File: config.mk
export PLATFORM = asap7
export DESIGN_NAME = maxpool_seq_ctrl
export DESIGN_NICKNAME = d
export VERILOG_FILES = /design/src/rtl/maxpool_seq_ctrl_pkg.sv /design/src/rtl/maxpool_seq_ctrl_win_buf.sv /design/src/rtl/maxpool_seq_ctrl.sv
export SDC_FILE = /design/constraint.sdc
export NUM_CORES = 1
export LEC_CHECK = 0
export ABC_AREA = 0
export BUFFER_PORTS_ARGS = -buffer_cell BUFx2_ASAP7_75t_R
export CAP_MARGIN = 40
export CORE_MARGIN = 1
export CORE_UTILIZATION = 40
export CORNER = WC
export CTS_CLUSTER_DIAMETER = 30
export CTS_CLUSTER_SIZE = 30
export DETAILED_ROUTE_END_ITERATION = 8
export GPL_TIMING_DRIVEN = 0
export HOLD_SLACK_MARGIN = 12.0
export PLACE_DENSITY_LB_ADDON = 0.12
export SLEW_MARGIN = 20
export SYNTH_ARGS = -nofsm -noshare
export SYNTH_HDL_FRONTEND = slang
export SYNTH_SLANG_ARGS = --single-unit
File: constraint.sdc
# times in ps, capacitances in fF
create_clock -name clk -period 480 [get_ports clk]
set_clock_uncertainty 20 [all_clocks]
set_input_delay 96 -clock clk [delete_from_list [all_inputs] [get_ports clk]]
set_output_delay 96 -clock clk [all_outputs]
set_load 10 [all_outputs]
File: src/rtl/maxpool_seq_ctrl_pkg.sv
// Shared constants for the MaxPooling sequencer: FSM encodings and window geometry.
// MINV is declared in each module because its width follows the WIDTH parameter.
package maxpool_seq_ctrl_pkg;

  localparam logic [2:0] ST_IDLE    = 3'd0;
  localparam logic [2:0] ST_COLLECT = 3'd1;
  localparam logic [2:0] ST_BURST   = 3'd2;
  localparam logic [2:0] ST_WAIT    = 3'd3;
  localparam logic [2:0] ST_EMIT    = 3'd4;
  localparam logic [2:0] ST_FIN     = 3'd5;

  // Index of the final slot of a window, and the fixed burst length.
  localparam logic [1:0] WIN3_LAST = 2'd2;
  localparam logic [1:0] WIN2_LAST = 2'd1;
  localparam int         BURST_LEN = 3;

  function automatic logic [1:0] win_last(input logic s3);
    return s3 ? WIN3_LAST : WIN2_LAST;
  endfunction

endpackage

File: src/rtl/maxpool_seq_ctrl_win_buf.sv
// Three-entry pooling window buffer: indexed writes, clear-to-MINV, and a burst read pointer.
module maxpool_seq_ctrl_win_buf #(
  parameter int WIDTH = 32
) (
  input  logic             clk,
  input  logic             rst,
  input  logic             clr,
  input  logic             wr_en,
  input  logic [WIDTH-1:0] wr_data,
  input  logic             rd_adv,
  output logic [1:0]       wr_idx,
  output logic [WIDTH-1:0] rd_data
);

  localparam logic [WIDTH-1:0] MINV = {1'b1, {(WIDTH-1){1'b0}}};

  logic [WIDTH-1:0] slot0_q, slot0_d;
  logic [WIDTH-1:0] slot1_q, slot1_d;
  logic [WIDTH-1:0] slot2_q, slot2_d;
  logic [1:0]       wr_idx_q, wr_idx_d;
  logic [1:0]       rd_ptr_q, rd_ptr_d;

  // Next-state for slots and pointers; clear wins over write and advance.
  always_comb begin
    slot0_d  = slot0_q;
    slot1_d  = slot1_q;
    slot2_d  = slot2_q;
    wr_idx_d = wr_idx_q;
    rd_ptr_d = rd_ptr_q;
    if (clr) begin
      slot0_d  = MINV;
      slot1_d  = MINV;
      slot2_d  = MINV;
      wr_idx_d = 2'd0;
      rd_ptr_d = 2'd0;
    end else begin
      if (wr_en) begin
        case (wr_idx_q)
          2'd0:    slot0_d = wr_data;
          2'd1:    slot1_d = wr_data;
          2'd2:    slot2_d = wr_data;
          default: slot2_d = slot2_q;
        endcase
        wr_idx_d = wr_idx_q + 2'd1;
      end else begin
        wr_idx_d = wr_idx_q;
      end
      if (rd_adv) begin
        rd_ptr_d = rd_ptr_q + 2'd1;
      end else begin
        rd_ptr_d = rd_ptr_q;
      end
    end
  end

  // Slot and pointer registers.
  always_ff @(posedge clk) begin
    if (rst) begin
      slot0_q  <= MINV;
      slot1_q  <= MINV;
      slot2_q  <= MINV;
      wr_idx_q <= 2'd0;
      rd_ptr_q <= 2'd0;
    end else begin
      slot0_q  <= slot0_d;
      slot1_q  <= slot1_d;
      slot2_q  <= slot2_d;
      wr_idx_q <= wr_idx_d;
      rd_ptr_q <= rd_ptr_d;
    end
  end

  // Burst read mux; past the last slot it yields MINV.
  always_comb begin
    case (rd_ptr_q)
      2'd0:    rd_data = slot0_q;
      2'd1:    rd_data = slot1_q;
      2'd2:    rd_data = slot2_q;
      default: rd_data = MINV;
    endcase
  end

  assign wr_idx = wr_idx_q;

endmodule

File: src/rtl/maxpool_seq_ctrl.sv
// Streams one feature-map channel through MaxPooling: buffers each window, bursts it
// without stalls, waits out the pool latency and presents the result on a valid/ready port.
module maxpool_seq_ctrl
  import maxpool_seq_ctrl_pkg::*;
#(
  parameter int WIDTH    = 32,
  parameter int LEN_W    = 12,
  parameter int PIPE_LAT = 2
) (
  input  logic             clk,
  input  logic             rst,
  input  logic             start,
  input  logic [LEN_W-1:0] cfg_len,
  input  logic             cfg_s3,
  input  logic             in_valid,
  output logic             in_ready,
  input  logic [WIDTH-1:0] in_data,
  output logic             out_valid,
  input  logic             out_ready,
  output logic [WIDTH-1:0] out_data,
  output logic             out_last,
  output logic [WIDTH-1:0] pool_din,
  output logic             pool_s3,
  input  logic [WIDTH-1:0] pool_dout,
  output logic             busy,
  output logic             done
);

  localparam logic [WIDTH-1:0] MINV      = {1'b1, {(WIDTH-1){1'b0}}};
  localparam int               CNT_W     = 8;
  localparam logic [CNT_W-1:0] BURST_END = CNT_W'(BURST_LEN - 1);
  localparam logic [CNT_W-1:0] WAIT_END  = CNT_W'(PIPE_LAT - 1);
  localparam logic [CNT_W-1:0] CNT_ONE   = CNT_W'(1);
  localparam logic [LEN_W-1:0] LEN_ONE   = LEN_W'(1);

  logic [2:0]       state_q, state_d;
  logic [LEN_W-1:0] rem_q, rem_d;
  logic             s3_q, s3_d;
  logic [CNT_W-1:0] cnt_q, cnt_d;
  logic [WIDTH-1:0] out_data_q, out_data_d;
  logic             out_last_q, out_last_d;
  logic             in_ready_q, in_ready_d;
  logic             out_valid_q, out_valid_d;
  logic             busy_q, busy_d;
  logic             done_q, done_d;

  logic             buf_clr, buf_wr, buf_adv;
  logic [1:0]       buf_idx;
  logic [WIDTH-1:0] buf_rd;
  logic             in_hs;

  assign in_hs = in_valid & in_ready_q;

  maxpool_seq_ctrl_win_buf #(.WIDTH(WIDTH)) u_win_buf (
    .clk     (clk),
    .rst     (rst),
    .clr     (buf_clr),
    .wr_en   (buf_wr),
    .wr_data (in_data),
    .rd_adv  (buf_adv),
    .wr_idx  (buf_idx),
    .rd_data (buf_rd)
  );

  // Sequencer next-state and datapath control.
  always_comb begin
    state_d    = state_q;
    rem_d      = rem_q;
    s3_d       = s3_q;
    cnt_d      = cnt_q;
    out_data_d = out_data_q;
    out_last_d = out_last_q;
    buf_clr    = 1'b0;
    buf_wr     = 1'b0;
    buf_adv    = 1'b0;
    case (state_q)
      ST_IDLE: begin
        if (start) begin
          if (cfg_len != {LEN_W{1'b0}}) begin
            state_d = ST_COLLECT;
            rem_d   = cfg_len;
            s3_d    = cfg_s3;
            buf_clr = 1'b1;
          end else begin
            state_d = ST_FIN;
          end
        end else begin
          state_d = ST_IDLE;
        end
      end
      ST_COLLECT: begin
        if (in_hs) begin
          buf_wr = 1'b1;
          rem_d  = rem_q - LEN_ONE;
          // A short final window bursts as soon as the channel runs out.
          if ((buf_idx == win_last(s3_q)) || (rem_q == LEN_ONE)) begin
            state_d = ST_BURST;
            cnt_d   = {CNT_W{1'b0}};
          end else begin
            state_d = ST_COLLECT;
          end
        end else begin
          state_d = ST_COLLECT;
        end
      end
      ST_BURST: begin
        buf_adv = 1'b1;
        if (cnt_q == BURST_END) begin
          state_d = ST_WAIT;
          cnt_d   = {CNT_W{1'b0}};
        end else begin
          cnt_d = cnt_q + CNT_ONE;
        end
      end
      ST_WAIT: begin
        if (cnt_q == WAIT_END) begin
          state_d    = ST_EMIT;
          out_data_d = pool_dout;
          out_last_d = (rem_q == {LEN_W{1'b0}});
          cnt_d      = {CNT_W{1'b0}};
        end else begin
          cnt_d = cnt_q + CNT_ONE;
        end
      end
      ST_EMIT: begin
        if (out_ready) begin
          out_data_d = {WIDTH{1'b0}};
          out_last_d = 1'b0;
          if (out_last_q) begin
            state_d = ST_FIN;
          end else begin
            state_d = ST_COLLECT;
            buf_clr = 1'b1;
          end
        end else begin
          state_d = ST_EMIT;
        end
      end
      ST_FIN: begin
        state_d = ST_IDLE;
        s3_d    = 1'b0;
        rem_d   = {LEN_W{1'b0}};
      end
      default: begin
        state_d = ST_IDLE;
      end
    endcase
  end

  // Handshake and status flags follow the state being entered.
  always_comb begin
    in_ready_d  = (state_d == ST_COLLECT);
    out_valid_d = (state_d == ST_EMIT);
    busy_d      = (state_d != ST_IDLE);
    done_d      = (state_q == ST_FIN);
  end

  // State and output registers.
  always_ff @(posedge clk) begin
    if (rst) begin
      state_q     <= ST_IDLE;
      rem_q       <= {LEN_W{1'b0}};
      s3_q        <= 1'b0;
      cnt_q       <= {CNT_W{1'b0}};
      out_data_q  <= {WIDTH{1'b0}};
      out_last_q  <= 1'b0;
      in_ready_q  <= 1'b0;
      out_valid_q <= 1'b0;
      busy_q      <= 1'b0;
      done_q      <= 1'b0;
    end else begin
      state_q     <= state_d;
      rem_q       <= rem_d;
      s3_q        <= s3_d;
      cnt_q       <= cnt_d;
      out_data_q  <= out_data_d;
      out_last_q  <= out_last_d;
      in_ready_q  <= in_ready_d;
      out_valid_q <= out_valid_d;
      busy_q      <= busy_d;
      done_q      <= done_d;
    end
  end

  assign pool_din  = (state_q == ST_BURST) ? buf_rd : MINV;
  assign pool_s3   = s3_q;
  assign in_ready  = in_ready_q;
  assign out_valid = out_valid_q;
  assign out_data  = out_data_q;
  assign out_last  = out_last_q;
  assign busy      = busy_q;
  assign done      = done_q;

endmodule

File: asap7_excerpts/config.mk
# Some lines of asap7/config.mk
# The design's config.mk overrides what is set with ?=.
export DONT_USE_CELLS          = *x1p*_ASAP7* *xp*_ASAP7*
export DONT_USE_CELLS          += SDF* ICG*
export IO_PLACER_H             ?= M4
export IO_PLACER_V             ?= M5
export MIN_ROUTING_LAYER       ?= M2
export MIN_CLK_ROUTING_LAYER   ?= M4
export MAX_ROUTING_LAYER       ?= M7
File: asap7_excerpts/tech.lef
# Some lines of asap7/lef/asap7_tech_1x_201209.lef
LAYER M1
  TYPE ROUTING ;
  DIRECTION VERTICAL ;
  PITCH 0.036 ;
  WIDTH 0.018 ;
END M1
LAYER M2
  TYPE ROUTING ;
  DIRECTION HORIZONTAL ;
  WIDTH 0.018 ;
  PITCH 0.045 0.036 ;
END M2
LAYER M3
  TYPE ROUTING ;
  DIRECTION VERTICAL ;
  PITCH 0.036 ;
  WIDTH 0.018 ;
END M3
LAYER M4
  TYPE ROUTING ;
  DIRECTION HORIZONTAL ;
  PITCH 0.048 ;
  WIDTH 0.024 ;
END M4
LAYER M5
  TYPE ROUTING ;
  DIRECTION VERTICAL ;
  PITCH 0.048 ;
  WIDTH 0.024 ;
END M5
LAYER M6
  TYPE ROUTING ;
  DIRECTION HORIZONTAL ;
  PITCH 0.064 ;
  WIDTH 0.032 ;
END M6
LAYER M7
  TYPE ROUTING ;
  DIRECTION VERTICAL ;
  PITCH 0.064 ;
  WIDTH 0.032 ;
  TYPE ROUTING ;
  DIRECTION VERTICAL ;
END M7
# Some lines of asap7/lef/asap7sc7p5t_28_R_1x_220121a.lef
SITE asap7sc7p5t
  CLASS CORE ;
  SIZE 0.054 BY 0.270 ;
END asap7sc7p5t
File: asap7_excerpts/setRC.tcl
# Some lines of asap7/setRC.tcl
# Resistance in kohm and capacitance in fF, per um of wire. Final timing uses extracted values instead.
set_layer_rc -layer M2 -resistance 4.62311E-02 -capacitance 1.84542E-01
set_layer_rc -layer M3 -resistance 3.63251E-02 -capacitance 1.53955E-01
set_layer_rc -layer M4 -resistance 2.03083E-02 -capacitance 1.89434E-01
set_layer_rc -layer M5 -resistance 1.93005E-02 -capacitance 1.71593E-01
set_layer_rc -layer M6 -resistance 1.18619E-02 -capacitance 1.76146E-01
set_layer_rc -layer M7 -resistance 1.25311E-02 -capacitance 1.47030E-01
set_wire_rc -signal -resistance 3.23151E-02 -capacitance 1.73323E-01
set_wire_rc -clock -resistance 5.13971E-02 -capacitance 1.44549E-01
File: asap7_excerpts/cells.lib
/* An excerpt, not the whole library; the values are those that the flow read. It holds, for a
   selection of cell families, the type with the most total area after synthesis of the first run.
   It also covers part of the worst setup path after layout of the first run. Delay tables are given
   for some arcs of that path, cut to the rows and columns near its slews and loads. The other
   tables are samples, cut to their first index points. All files have the units and conditions of
   the first. Everything else is left out. */
/* asap7/lib/NLDM/asap7sc7p5t_INVBUF_RVT_SS_nldm_220122.lib.gz */
library (asap7sc7p5t_INVBUF_RVT_SS_nldm_211120) {
  delay_model : table_lookup;
  capacitive_load_unit (1,ff);
  leakage_power_unit : "1pW";
  time_unit : "1ps";
  voltage_unit : "1V";
  nom_temperature : 100;
  nom_voltage : 0.63;
  operating_conditions (PVT_0P63V_100C) {
    process : 1;
    temperature : 100;
    voltage : 0.63;
  }
  lu_table_template (delay_template_7x7_x1) {
    variable_1 : input_net_transition;
    variable_2 : total_output_net_capacitance;
  }
  cell (BUFx12f_ASAP7_75t_R) {
    area : 0.26244;
    pin (Y) {
      direction : output;
      function : "A";
      timing () {
        related_pin : "A";
        timing_sense : positive_unate;
        timing_type : combinational;
        cell_fall (delay_template_7x7_x1) {
          index_1 ("20, 40");
          index_2 ("5.76, 11.52");
          values ( \
            "29.0593, 32.5401", \
            "35.9052, 39.4659" \
          );
        }
      }
    }
    pin (A) {
      direction : input;
      capacitance : 2.17579;
    }
  }
  cell (BUFx2_ASAP7_75t_R) {
    area : 0.0729;
    leakage_power () {
      value : 1885.9;
    }
    pin (Y) {
      direction : output;
      function : "A";
    }
    pin (A) {
      direction : input;
      capacitance : 0.5065;
    }
  }
  cell (BUFx6f_ASAP7_75t_R) {
    area : 0.1458;
    pin (Y) {
      direction : output;
      function : "A";
      timing () {
        related_pin : "A";
        timing_sense : positive_unate;
        timing_type : combinational;
        cell_rise (delay_template_7x7_x1) {
          index_1 ("20, 40, 80, 160");
          index_2 ("2.88, 5.76, 11.52");
          values ( \
            "26.0903, 29.8465, 36.5101", \
            "32.6793, 36.4116, 43.1712", \
            "41.9632, 45.89, 52.7456", \
            "55.0518, 59.2984, 66.3618" \
          );
        }
      }
    }
    pin (A) {
      direction : input;
      capacitance : 1.11924;
    }
  }
}
/* asap7/lib/NLDM/asap7sc7p5t_OA_RVT_SS_nldm_211120.lib.gz */
library (asap7sc7p5t_OA_RVT_SS_nldm_211120) {
  lu_table_template (delay_template_7x7_x1) {
    variable_1 : input_net_transition;
    variable_2 : total_output_net_capacitance;
  }
  power_lut_template (power_template_7x7_x1) {
    variable_1 : input_transition_time;
    variable_2 : total_output_net_capacitance;
  }
  cell (OA211x2_ASAP7_75t_R) {
    area : 0.11664;
    leakage_power () {
      value : 2244.72;
    }
    pin (Y) {
      direction : output;
      function : "(A1 * B * C) + (A2 * B * C)";
      internal_power () {
        related_pin : "C";
        when : "(!A1 * A2 * B)";
        rise_power (power_template_7x7_x1) {
          index_1 ("5, 10, 20");
          index_2 ("1.44, 2.88, 5.76");
          values ( \
            "0.144204, 0.147983, 0.153356", \
            "0.143526, 0.147316, 0.152739", \
            "0.142332, 0.146423, 0.15177" \
          );
        }
      }
    }
    pin (A1) {
      direction : input;
      capacitance : 0.452518;
    }
    pin (A2) {
      direction : input;
      capacitance : 0.481403;
    }
    pin (B) {
      direction : input;
      capacitance : 0.364942;
    }
    pin (C) {
      direction : input;
      capacitance : 0.375156;
    }
  }
  cell (OA21x2_ASAP7_75t_R) {
    area : 0.10206;
    pin (Y) {
      direction : output;
      function : "(A1 * B) + (A2 * B)";
      timing () {
        related_pin : "A1";
        timing_sense : positive_unate;
        timing_type : combinational;
        cell_fall (delay_template_7x7_x1) {
          index_1 ("20, 40");
          index_2 ("1.44, 2.88");
          values ( \
            "39.8877, 45.1951", \
            "44.634, 49.9064" \
          );
        }
      }
    }
    pin (A1) {
      direction : input;
      capacitance : 0.513005;
    }
    pin (A2) {
      direction : input;
      capacitance : 0.542924;
    }
    pin (B) {
      direction : input;
      capacitance : 0.531608;
    }
  }
}
/* asap7/lib/NLDM/asap7sc7p5t_SEQ_RVT_SS_nldm_220123.lib */
library (asap7sc7p5t_SEQ_RVT_SS_nldm_220123) {
  lu_table_template (delay_template_7x7) {
    variable_1 : input_net_transition;
    variable_2 : total_output_net_capacitance;
  }
  power_lut_template (passive_power_template_7x1) {
    variable_1 : input_transition_time;
  }
  cell (DFFHQNx1_ASAP7_75t_R) {
    area : 0.2916;
    leakage_power () {
      value : 3148.24;
    }
    pin (QN) {
      direction : output;
      function : "IQN";
      timing () {
        related_pin : "CLK";
        timing_sense : non_unate;
        timing_type : rising_edge;
        cell_fall (delay_template_7x7) {
          index_1 ("10, 20, 40");
          index_2 ("0.72, 1.44, 2.88");
          values ( \
            "70.7562, 79.0601, 92.1511", \
            "74.375, 82.6789, 95.7604", \
            "81.2066, 89.5065, 102.591" \
          );
        }
      }
    }
    pin (CLK) {
      direction : input;
      capacitance : 0.446638;
      internal_power () {
        when : "(!D * !QN)";
        fall_power (passive_power_template_7x1) {
          index_1 ("5, 10");
          values ( \
            "0.451302, 0.449199" \
          );
        }
      }
    }
    pin (D) {
      direction : input;
      capacitance : 0.524726;
    }
    ff (IQN,IQNN) {
      clocked_on : "CLK";
      next_state : "!D";
    }
  }
}
/* asap7/lib/NLDM/asap7sc7p5t_SIMPLE_RVT_SS_nldm_211120.lib.gz */
library (asap7sc7p5t_SIMPLE_RVT_SS_nldm_211120) {
  lu_table_template (delay_template_7x7_x1) {
    variable_1 : input_net_transition;
    variable_2 : total_output_net_capacitance;
  }
  cell (NAND2x1_ASAP7_75t_R) {
    area : 0.08748;
    leakage_power () {
      value : 1019.9;
    }
    pin (Y) {
      direction : output;
      function : "(!A) + (!B)";
    }
    pin (A) {
      direction : input;
      capacitance : 0.924899;
    }
    pin (B) {
      direction : input;
      capacitance : 0.924444;
    }
  }
  cell (NAND2x2_ASAP7_75t_R) {
    area : 0.1458;
    pin (Y) {
      direction : output;
      function : "(!A) + (!B)";
      timing () {
        related_pin : "B";
        timing_sense : negative_unate;
        timing_type : combinational;
        cell_rise (delay_template_7x7_x1) {
          index_1 ("10, 20, 40");
          index_2 ("5.76, 11.52");
          values ( \
            "28.5666, 47.2106", \
            "32.0957, 50.7864", \
            "39.4848, 58.0699" \
          );
        }
      }
    }
    pin (A) {
      direction : input;
      capacitance : 1.79122;
    }
    pin (B) {
      direction : input;
      capacitance : 1.91095;
    }
  }
  cell (NOR2x1_ASAP7_75t_R) {
    area : 0.08748;
    pin (Y) {
      direction : output;
      function : "(!A * !B)";
      timing () {
        related_pin : "B";
        timing_sense : negative_unate;
        timing_type : combinational;
        cell_fall (delay_template_7x7_x1) {
          index_1 ("20, 40, 80");
          index_2 ("0.72, 1.44, 2.88");
          values ( \
            "15.4593, 19.281, 26.4083", \
            "20.5977, 25.8017, 33.9297", \
            "27.8939, 35.2207, 46.3748" \
          );
        }
      }
    }
    pin (A) {
      direction : input;
      capacitance : 0.940205;
    }
    pin (B) {
      direction : input;
      capacitance : 0.955654;
    }
  }
}
### Yosys cells after proc, flatten, opt, wreduce, memory -nomap -nowiden

Index checks and enable logic that the tools add are counted.

* flip-flop bits (word level): 161
* input port bits: 82
* output and inout port bits: 70
* logic and storage cells: 98

* add/subtract/negate cells: 4
* eq/ne operators: 21
* muxes and demuxes: 38
* bitwise operators: 1
* reduce and logical (&&, ||, !) cells: 19

Operators with widths (number)
* $mux W32: 3
* $pmux W32 S3: 1
* $pmux W32 S2: 1
* $mux W12: 3
* $pmux W12 S3: 1
* $mux W8: 4
* $pmux W8 S3: 1
* $mux W3: 7
* $pmux W3 S5: 1
* $eq A12 B1 Y1 const B: 1
* $logic_not A12 Y1: 1
* $ne A2 B2 Y1 const B: 6
* $reduce_bool A12 Y1: 1
* $sub A12 B1 Y12 const B: 1
* $mux W1: 11
* $eq A3 B3 Y1 const B: 3
* $reduce_and A3 Y1: 3
* $reduce_bool A3 Y1: 3
* $add A8 B1 Y8 const B: 1
* $eq A8 B1 Y1 const B: 1
* $eq A8 B2 Y1 const B: 1
* $eq A3 B1 Y1 const B: 2
* $eq A3 B2 Y1 const B: 2
* $pmux W1 S2: 3
* other kinds (13): 21

### Logic depth before layout (Yosys ltp)

Gate-level depths: netlist of the first run.

* depth after elaboration: 7
* mapped depth: 10
* mapped depth without buffers: 6

### Cells and area by module

Synthesis of the first run repeated with hierarchy kept, for this count alone.

* cell total of the unflattened synthesis: 1068
* area total of the unflattened synthesis: 129.893 um^2

Modules (own cells, without submodules)
* maxpool_seq_ctrl_win_buf: instances 1, cells an instance 623, area each 77.230 um^2, seq. area each 29.160 um^2
* maxpool_seq_ctrl: instances 1, cells an instance 445, area each 52.663 um^2, seq. area each 17.788 um^2

### Worst setup path after synthesis of the first run

Ideal clock, no wire load.

* kind: reg-to-output
* start point: reg state_q[2]
* end point: out pool_din[21]
* data arrival time: 379.3 ps
* required time: 364.0 ps
* setup slack: -15.3 ps
* stages on the path, launching flop included: 6
* path buffers: 2
* path through: DFFHQNx1 -> INVx1 -> OR3x1 -> BUFx2 -> BUFx2 -> NOR2x1

* word-level cells in the longest chain between the ends: 2

RTL lines
* start: declaration: RTL line maxpool_seq_ctrl.sv:36 `logic [2:0] state_q, state_d;`
* start signal: assignment: RTL line maxpool_seq_ctrl.sv:172 `state_q <= state_d;`
* $eq A3 B2 Y1: RTL line maxpool_seq_ctrl.sv:185 `assign pool_din = (state_q == ST_BURST) ? buf_rd : MINV;`
* $mux W32: RTL line maxpool_seq_ctrl.sv:185
* end: declaration: RTL line maxpool_seq_ctrl.sv:22 `output logic [WIDTH-1:0] pool_din,`

No other way between the ends.

### Final worst setup path of the first run

* start point: reg u_win_buf.rd_ptr_q[1]
* end point: out pool_din[9]

* word-level cells in the longest chain between the ends: 3
* elaborated cells between the ends (all ways): 5
* classes of those cells: 2 x eq/ne; 2 x mux; 1 x reduce/logical

RTL lines
* start: declaration: RTL line maxpool_seq_ctrl_win_buf.sv:21 `logic [1:0] rd_ptr_q, rd_ptr_d;`
* start signal: assignment: RTL line maxpool_seq_ctrl_win_buf.sv:69 `rd_ptr_q <= rd_ptr_d;`
* $eq A2 B2 Y1, or another cell as far along: RTL line maxpool_seq_ctrl_win_buf.sv:75 `case (rd_ptr_q)`
* $pmux W32 S3 (*): RTL line maxpool_seq_ctrl_win_buf.sv:75
* $mux W32 (*): RTL line maxpool_seq_ctrl.sv:185

Mark *: on every way between the ends. The rest lies on a longest branch, timed or not.

### The excerpt's cells in the synthesized netlist of the first run

Cells by type
* DFFHQNx1: number 161, area of all instances 46.948 um^2
* OA211x2: number 115, area of all instances 13.414 um^2
* NAND2x1: number 153, area of all instances 13.384 um^2
* BUFx2: number 103, area of all instances 7.509 um^2
* NOR2x1: number 81, area of all instances 7.086 um^2
* OA21x2: number 53, area of all instances 5.409 um^2
* BUFx6f: number 11, area of all instances 1.604 um^2
* BUFx12f: number 2, area of all instances 0.525 um^2
* other types (25): number 323, area of all instances 28.518 um^2
* all cells: number 1002, area of all instances 124.397 um^2

### Worst setup path after layout of the first run, arc by arc

With extracted wires. A load is pins plus wire; the timer also models wire resistance, so a delay can differ from the table's value at that load.

* kind: reg-to-output
* launch clock arrival: 124.4 ps

Arc by arc
* DFFHQNx1: timing arc CLK -> QN, transitions rise -> fall, input wire delay 0.0 ps, input slew 23.1 ps, fanout 1, output load 1.15 fF, arc delay 80.4 ps
* BUFx6f: timing arc A -> Y, transitions fall -> fall, input wire delay 0.1 ps, input slew 35.9 ps, fanout 5, output load 7.31 fF, arc delay 38.9 ps
* BUFx12f: timing arc A -> Y, transitions fall -> fall, input wire delay 0.6 ps, input slew 20.7 ps, fanout 5, output load 6.36 fF, arc delay 29.5 ps
* NAND2x2: timing arc B -> Y, transitions fall -> rise, input wire delay 0.5 ps, input slew 13.5 ps, fanout 5, output load 6.22 fF, arc delay 31.1 ps
* BUFx6f: timing arc A -> Y, transitions rise -> rise, input wire delay 0.7 ps, input slew 58.4 ps, fanout 5, output load 10.57 fF, arc delay 45.6 ps
* NOR2x1: timing arc B -> Y, transitions rise -> fall, input wire delay 1.2 ps, input slew 34.1 ps, fanout 1, output load 0.73 fF, arc delay 19.2 ps
* OA21x2: timing arc A1 -> Y, transitions fall -> fall, input wire delay 0.1 ps, input slew 26.4 ps, fanout 1, output load 1.72 fF, arc delay 42.3 ps
* BUFx6f: timing arc A -> Y, transitions fall -> fall, input wire delay 0.3 ps, input slew 19.4 ps, fanout 1, output load 10.17 fF, arc delay 35.8 ps

* data arrival time: 451.5 ps
* required time: 364.0 ps
* setup slack: -87.5 ps

==> key figures, run 1 <==
Clock tree
  – Clock Latency Late Sink: roughly 130 ps
  – H-tree depth: 4
  – TritonCTS Buffers: 17
  – CTS sink cnt: ~160
  – CTS Buffer Depth: 2
  – CTS tree: done
  – Root buffer cell: BUFx4
  – Clock-pin slew on the worst setup and hold paths: between 20 and 30 ps

Setup path
  – Critical Path RT: 364 ps
  – Delay-heaviest family, CP: buffers and inverters
  – Worst r2r path cells: 11
  – CP dominant cell by count: BUFx6f
  – Worst-path cell chain: BUFx6f > BUFx12f > NAND2x2 > BUFx6f > NOR2x1 > OA21x2 > BUFx6f
  – Worst setup path startpoint: u_win_buf.rd_ptr_q[1]$_SDFFE_PP0P_
  – CP max FO: 5
  – Crit path kind: flip-flop to output port
  – R2R Path End: u_win_buf.slot1_q[20]$_SDFFE_PP0P_
  – Crit Reg-Reg Startpoint: state_q[2]$_SDFF_PP0_
  – Crit path launch type: flip-flop
  – Reg2Reg Setup Slack: -71 ps
  – Worst Path Buf+Inv: 4
  – Critical-path top delay cell: DFFHQNx1
  – WP depth: 7
  – CP Capture Type: output port
  – CP endpoint: pool_din[9]
  – Critical Path Max Stage Delay: between 80 and 90 ps
  – Crit path arrival time: between 400 and 500 ps

Yosys
  – FF+latch count, synth: roughly 160
  – Post-Synthesis Cells: between 1000 and 1500
  – Synth Flop Type: DFFHQNx1
  – Sequential share of the synthesized area: 0.3774
  – Mapped Nets: 1084
  – Cell accounting for the most synthesized area: DFFHQNx1
  – Syn Area/Cell: around 0.12 sq um
  – Post-synthesis cell type count: 33
  – Post-synth top cells: DFFHQNx1 (161), NAND2x1 (153), OA211x2 (115)
  – Largest cells by area after synthesis: DFFHQNx1 (38%), OA211x2 (11%), NAND2x1 (11%)
  – YS warnings: 1
  – Top cell type's share of synthesized area: 0.3774
  – Most common cell in the netlist: DFFHQNx1
  – Area of the mapped netlist: approximately 120 sq um
  – FFs w/ async S/R, synth: 0

Drt
  – DRT Pass-1 Iters: 4
  – Routed len/inst: roughly 2.2 um
  – Number of remaining DRC errors: 0
  – Via count: 9352
  – DRT Wirelength: 3.016 mm
  – Vias/cell: roughly 7
  – Initial DRC Count: roughly 230
  – Routed Antenna Nets: 0

Cells and area
  – Filler instances: 1677
  – Nets: between 1000 and 1500
  – FF/Latch Area: ~47 sq um
  – Share of layout cells above drive strength 1: 0.5809
  – Non-Filler Instances: roughly 1400
  – Area grow syn2layout: 31.42%
  – Area taken by multi-input logic gates: 63.89 sq um
  – Diode count: 0

STA
  – Max-slew headroom: 0.6023
  – Measured slew at the worst slew-check pin: 127.3 ps
  – Final Hold Viols: 0
  – Final period util: 1.182
  – Max-slew violation count: 0
  – Fmax: 1.762 GHz
  – Minimum clock period: about 570 ps
  – # setup viols final: roughly 140
  – Unrepaired setup endpoints after global routing: yes
  – Post-route setup TNS: -7921 ps
  – Final WS setup: -87.51 ps

Floorplan
  – Core area: between 300 and 400 sq um
  – Io pins: 152
  – Core Rows: 65
  – Initial Utilization: 0.4026
  – Die height: 19.63 um
  – Die area: about 390 sq um
  – Die span in x: around 20 um

Placed design
  – PortBufs: 150
  – Hpwl dp: around 2.0 mm
  – GP Congestion: ~0.53
  – Post-placement cell count: 1282
  – DP Worst Slack: -76.67 ps

Power and ir drop
  – Power Dens Cells: ~4500 nW/um^2
  – Total power: between 0.7 and 0.8 mW
  – Max VDD drop: 1.884 mV
  – Pleak: roughly 2800 nW

Global route
  – First-pass GRT wire length: about 4.6 mm
  – Largest net degree at the start of global routing: 17
  – Total GRT Usage: 0.09553
  – Vias in the first global route: 9079
  – Gr ovfl total: 0

Job
  – Max Cap Viol: 0

Outcome
  – Failing checks: negative setup slack
  – Status: complete, but fails checks

Min path
  – Worst min path class: input pin to flip-flop
## stage by stage
step	utilization	area, sq um	hold WS [ps]
floorplan	-	124.5	72.06
global placement	0.4506	139.2	75.24
detailed placement	0.4506	139.2	75.32
CTS	0.5203	160.7	14.91
global route	0.5292	163.5	12.89
finish	0.5292	163.5	19.29
## layout by cell type (no fill, tap or decap), types with 11 or more instances in the layout
cell type	synthesis	layout
OA211x2	115	115
NOR2x1	81	75
AND3x1	16	15
NAND2x2	0	69
OR3x1	11	11
BUFx6f	11	75
DFFHQNx1	161	161
BUFx2	103	238
OA21x2	53	53
AO21x1	40	39
AO32x1	16	16
BUFx12f	2	35
INVx1	73	69
NAND2x1	153	84
AND2x2	33	31
BUFx3	58	17
BUFx10	0	18
OA22x2	18	18
## cell families (layout without fill, tap and decap cells)
| kind of cell | count (synthesis) | in the layout | synth area share |
|---|---|---|---|
| AND/OR/NAND/NOR | 321 | 321 | 0.2298 |
| flip-flops | 161 | 161 | 0.3774 |
| buffers and inverters | 250 | 472 | 0.1464 |
| AO/OA/AOI/OAI | 265 | 265 | 0.2399 |
| XOR/XNOR | 5 | 5 | 0.006446 |
## sequential cells by signal, summed over array words and instances, names as in the netlist
name	count
done	1
u_win_buf.slot0_q	32
rem_q	12
out_valid	1
in_ready	1
u_win_buf.slot2_q	32
pool_s3	1
u_win_buf.wr_idx	2
busy	1
out_data	32
cnt_q	8
out_last	1
u_win_buf.slot1_q	32
state_q	3
u_win_buf.rd_ptr_q	2
## repair_timing
action                     4_1_cts  5_1_grt
hold endpoints to repair       123        2
pin swaps                       91       66
cloned                          19        2
setup buffers                   42       30
resized for setup              303       98
setup endpoints to repair      164      183
hold buffers                    68        2
## per-layer routing
metal,vias to the layer above,global-route usage,wire (um)
M7,-,0,0
M6,0,0,0
M5,0,0.02597,105
M4,113,0.02719,216
M3,444,0.1802,1361
M2,5091,0.2334,1333
M1,3704,-,-
## worst min path at each step
stage | from | end | cells after the start
after floorplan | u_win_buf.slot0_q[31]$_SDFFE_PP1P_ | u_win_buf.slot0_q[31]$_SDFFE_PP1P_ | 2
after global placement | u_win_buf.slot1_q[31]$_SDFFE_PP1P_ | u_win_buf.slot1_q[31]$_SDFFE_PP1P_ | 2
after detailed placement | u_win_buf.slot1_q[31]$_SDFFE_PP1P_ | u_win_buf.slot1_q[31]$_SDFFE_PP1P_ | 2
after CTS | cfg_len[5] | rem_q[5]$_SDFFE_PP0P_ | 4
after global routing | cfg_len[4] | rem_q[4]$_SDFFE_PP0P_ | 3
final | cfg_len[4] | rem_q[4]$_SDFFE_PP0P_ | 3
## worst min-delay path, delay by kind of cell
family	cells	cell delay (ps)
compound gates	2	66
buf+inv	1	25
## report_power, final
part           internal, mW  total (mW)  switching [mW]
Sequential            0.320       0.325         0.00425
Clock                 0.207       0.327           0.120
Combinational        0.0463      0.0906          0.0420
## layout make-up
cell class / count / area share
Tap cell: 130 / 0.02319
Buffer: 68 / 0.06136
Clock inverter: 3 / 0.001516
Sequential cell: 161 / 0.2872
Multi-Input combinational cell: 591 / 0.3908
Timing Repair Buffer: 299 / 0.1790
Inverter: 74 / 0.02042
Clock buffer: 28 / 0.03656
Note: power is estimated with default switching activity, not from simulation.
==> run 2: changes to the inputs <==
--- a/config.mk
+++ b/config.mk
@@ -8,6 +8,8 @@
 export ABC_AREA = 0
 export BUFFER_PORTS_ARGS = -buffer_cell BUFx2_ASAP7_75t_R
 export CAP_MARGIN = 40
+export CELL_PAD_IN_SITES_DETAIL_PLACEMENT = 1
+export CELL_PAD_IN_SITES_GLOBAL_PLACEMENT = 1
 export CORE_MARGIN = 1
 export CORE_UTILIZATION = 40
 export CORNER = WC
==> run 2 against run 1 <==
  * The flow still finishes with violations (negative setup slack)
  * Via count is 0.20% lower
  * Wire length increased by 2.0%
  * Global-route usage is 0.28 points higher
  * Critical path depth is the same
  * Clock-buffer cell count down 3
  * Power fell by 1.5%
  * Fmax decreased by 0.38%
  * Sequential power about the same
  * Worst setup slack lost 2.1 ps
  * Combinational power shrank 0.9%
  * Core utilization decreased by 0.80 points
==> key figures, run 2 (same netlist as run 1, synthesis figures left out) <==
Power and ir drop
  – Pleak: 2736 nW (-2.7%)
  – Max VDD drop: 1.761 mV (-6.5%)
  – Power Dens Cells: 4541 nW/um^2 (about the same)
  – Total power: 0.7312 mW (-1.5%)

Setup path
  – Critical Path Max Stage Delay: 81 ps (about the same)
  – CP max FO: 10 (+5)
  – Crit path kind: flip-flop to output port
  – CP Capture Type: output port
  – Crit path arrival time: 454 ps (+2 ps)
  – Worst-path cell chain: BUFx6f > BUFx12f > NAND2x2 > BUFx6f > OA22x2 > NOR2x1 > BUFx6f
  – Critical Path RT: 364 ps (about the same)
  – Crit path launch type: flip-flop
  – Critical-path top delay cell: DFFHQNx1
  – Reg2Reg Setup Slack: -17 ps (+54 ps)
  – CP dominant cell by count: BUFx6f

Job
  – Max Cap Viol: 0 (unchanged)

STA
  – Measured slew at the worst slew-check pin: 125.4 ps (-1.875 ps)
  – Max-slew headroom: 0.6081 (+0.005860)
  – Final period util: 1.187 (+0.004465)
  – Post-route setup TNS: -3065 ps (+4856 ps)
  – Max-slew violation count: 0 (unchanged)
  – Final Hold Viols: 0 (unchanged)
  – # setup viols final: 68 (-52%)
  – Unrepaired setup endpoints after global routing: yes
  – Minimum clock period: 569.6 ps (+2.143 ps)
  – Final WS setup: -89.65 ps (-2.143 ps)
  – Fmax: 1.755 GHz (-0.38%)

Drt
  – Initial DRC Count: 159 (-30%)
  – Vias/cell: 6.903 (about the same)
  – Number of remaining DRC errors: 0 (unchanged)
  – DRT Wirelength: 3.076 mm (+2.0%)
  – Via count: 9333 (-0.20%)
  – Routed len/inst: 2.275 um (+2.1%)
  – DRT Pass-1 Iters: 4 (unchanged)
  – Routed Antenna Nets: 0 (unchanged)

Clock tree
  – CTS sink cnt: 161 (unchanged)
  – TritonCTS Buffers: 17 (unchanged)
  – H-tree depth: 4 (unchanged)
  – Clock Latency Late Sink: 127 ps (about the same)
  – Clock-pin slew on the worst setup and hold paths: 29 ps (+3 ps)
  – Root buffer cell: BUFx4
  – CTS tree: done
  – CTS Buffer Depth: 2 (unchanged)

Cells and area
  – Finished Core Util: 0.5211 (-0.008023)
  – Filler instances: 2104 (+25%)
  – Leading cell type in the layout, fill and taps excluded: BUFx2
  – Nets: 1291 (-0.23%)
  – Non-Filler Instances: 1352 (-0.15%)
  – Area grow syn2layout: 29.43%
  – Share of layout cells above drive strength 1: 0.5696 (-0.01132)
  – Area taken by multi-input logic gates: 63.44 sq um (-0.71%)
  – Most frequent cells in the layout: BUFx2 (238), DFFHQNx1 (161), OA211x2 (115), NAND2x1 (91), NOR2x1 (80)
  – Diode count: 0 (unchanged)
  – FF/Latch Area: 46.95 sq um (unchanged)

Floorplan
  – Core Rows: 65 (unchanged)
  – Core area: 309.0 sq um (unchanged)
  – Initial Utilization: 0.4026 (unchanged)
  – Die height: 19.63 um (unchanged)
  – Io pins: 152 (unchanged)
  – Die span in x: 19.63 um (unchanged)
  – Die area: 385.5 sq um (unchanged)

Global route
  – First-pass GRT wire length: 4.806 mm (+3.4%)
  – Gr ovfl total: 0 (unchanged)
  – Largest net degree at the start of global routing: 17 (unchanged)
  – Total GRT Usage: 0.09837 (+0.002834)
  – Vias in the first global route: 9205 (+1.4%)

Outcome
  – Failing checks: negative setup slack
  – Status: complete, but fails checks

Placed design
  – PortBufs: 150 (unchanged)
  – Hpwl dp: 2.060 mm (+5.1%)
  – Post-placement cell count: 1282 (unchanged)
  – GP Congestion: 0.5309 (-0.54%)

Min path
  – Worst min path class: input pin to flip-flop
[run 2: cell types whose count changed in the layout (fill, tap and decap cells not counted), sizes merged]
| cell | delta |
|---|---|
| BUF | -6 |
| INV | +4 |
[run 2: layout make-up]
| type | instances | area share |
|---|---|---|
| buffer | 74 | 0.05642 |
| clock buffer | 25 | 0.03323 |
| clock inverter | 7 | 0.004075 |
| inverter | 74 | 0.02047 |
| multi-input combinational | 591 | 0.3940 |
| sequential | 161 | 0.2916 |
| tap | 130 | 0.02354 |
| timing repair buffer | 290 | 0.1767 |
[run 2: worst paths after layout]
check                                     start                                 end  depth (start not counted)
max          u_win_buf.rd_ptr_q[1]$_SDFFE_PP0P_                        pool_din[16]                          7
min                                  in_data[8]   u_win_buf.slot0_q[8]$_SDFFE_PP0P_                          3
max reg2reg               state_q[2]$_SDFF_PP0_  u_win_buf.slot1_q[27]$_SDFFE_PP0P_                          9
min reg2reg  u_win_buf.slot2_q[31]$_SDFFE_PP1P_  u_win_buf.slot2_q[31]$_SDFFE_PP1P_                          2
[run 2: power breakdown]
| group | internal [mW] | switching, mW | leakage (nW) | total [mW] |
|---|---|---|---|---|
| Combinational | 0.0459 | 0.0416 | 2200 | 0.0898 |
| Sequential | 0.320 | 0.00436 | 410 | 0.325 |
| Clock | 0.190 | 0.126 | 122 | 0.316 |
[run 2: through the flow]
step,hold slack [ps],worst slack (ps),cell area [sq um]
floorplan,72.06,-15.29,124.5
global placement,75.04,-78.60,139.2
detailed placement,75.06,-82.19,139.2
CTS,13.92,-89.82,159.5
global route,20.94,-106.8,161.0
finish,26.92,-89.65,161.0
[run 2: what timing repair did]
action | in CTS | in global routing
resized for setup | 296 | 93
gates cloned | 15 | 1
setup buffers | 49 | 20
endpoints found under the setup margin | 171 | 150
hold buffers | 67 | 1
pin swaps | 74 | 48
hold endpoints to repair | 119 | 1
[run 2: worst max-delay path: cells and delay by family, from the launching register on]
family          cells  cell delay, ps
simple gates        2              52
buf+inv             4             148
compound gates      1              41
flops               1              81
[run 2: routing by layer]
metal / wire length [um] / global-route usage / up-vias
M4: 184 / 0.02404 / 105
M5: 101 / 0.02374 / 0
M2: 1390 / 0.2417 / 5152
M7: 0 / 0 / -
M6: 0 / 0 / 0
M3: 1400 / 0.1897 / 377
M1: - / - / 3699
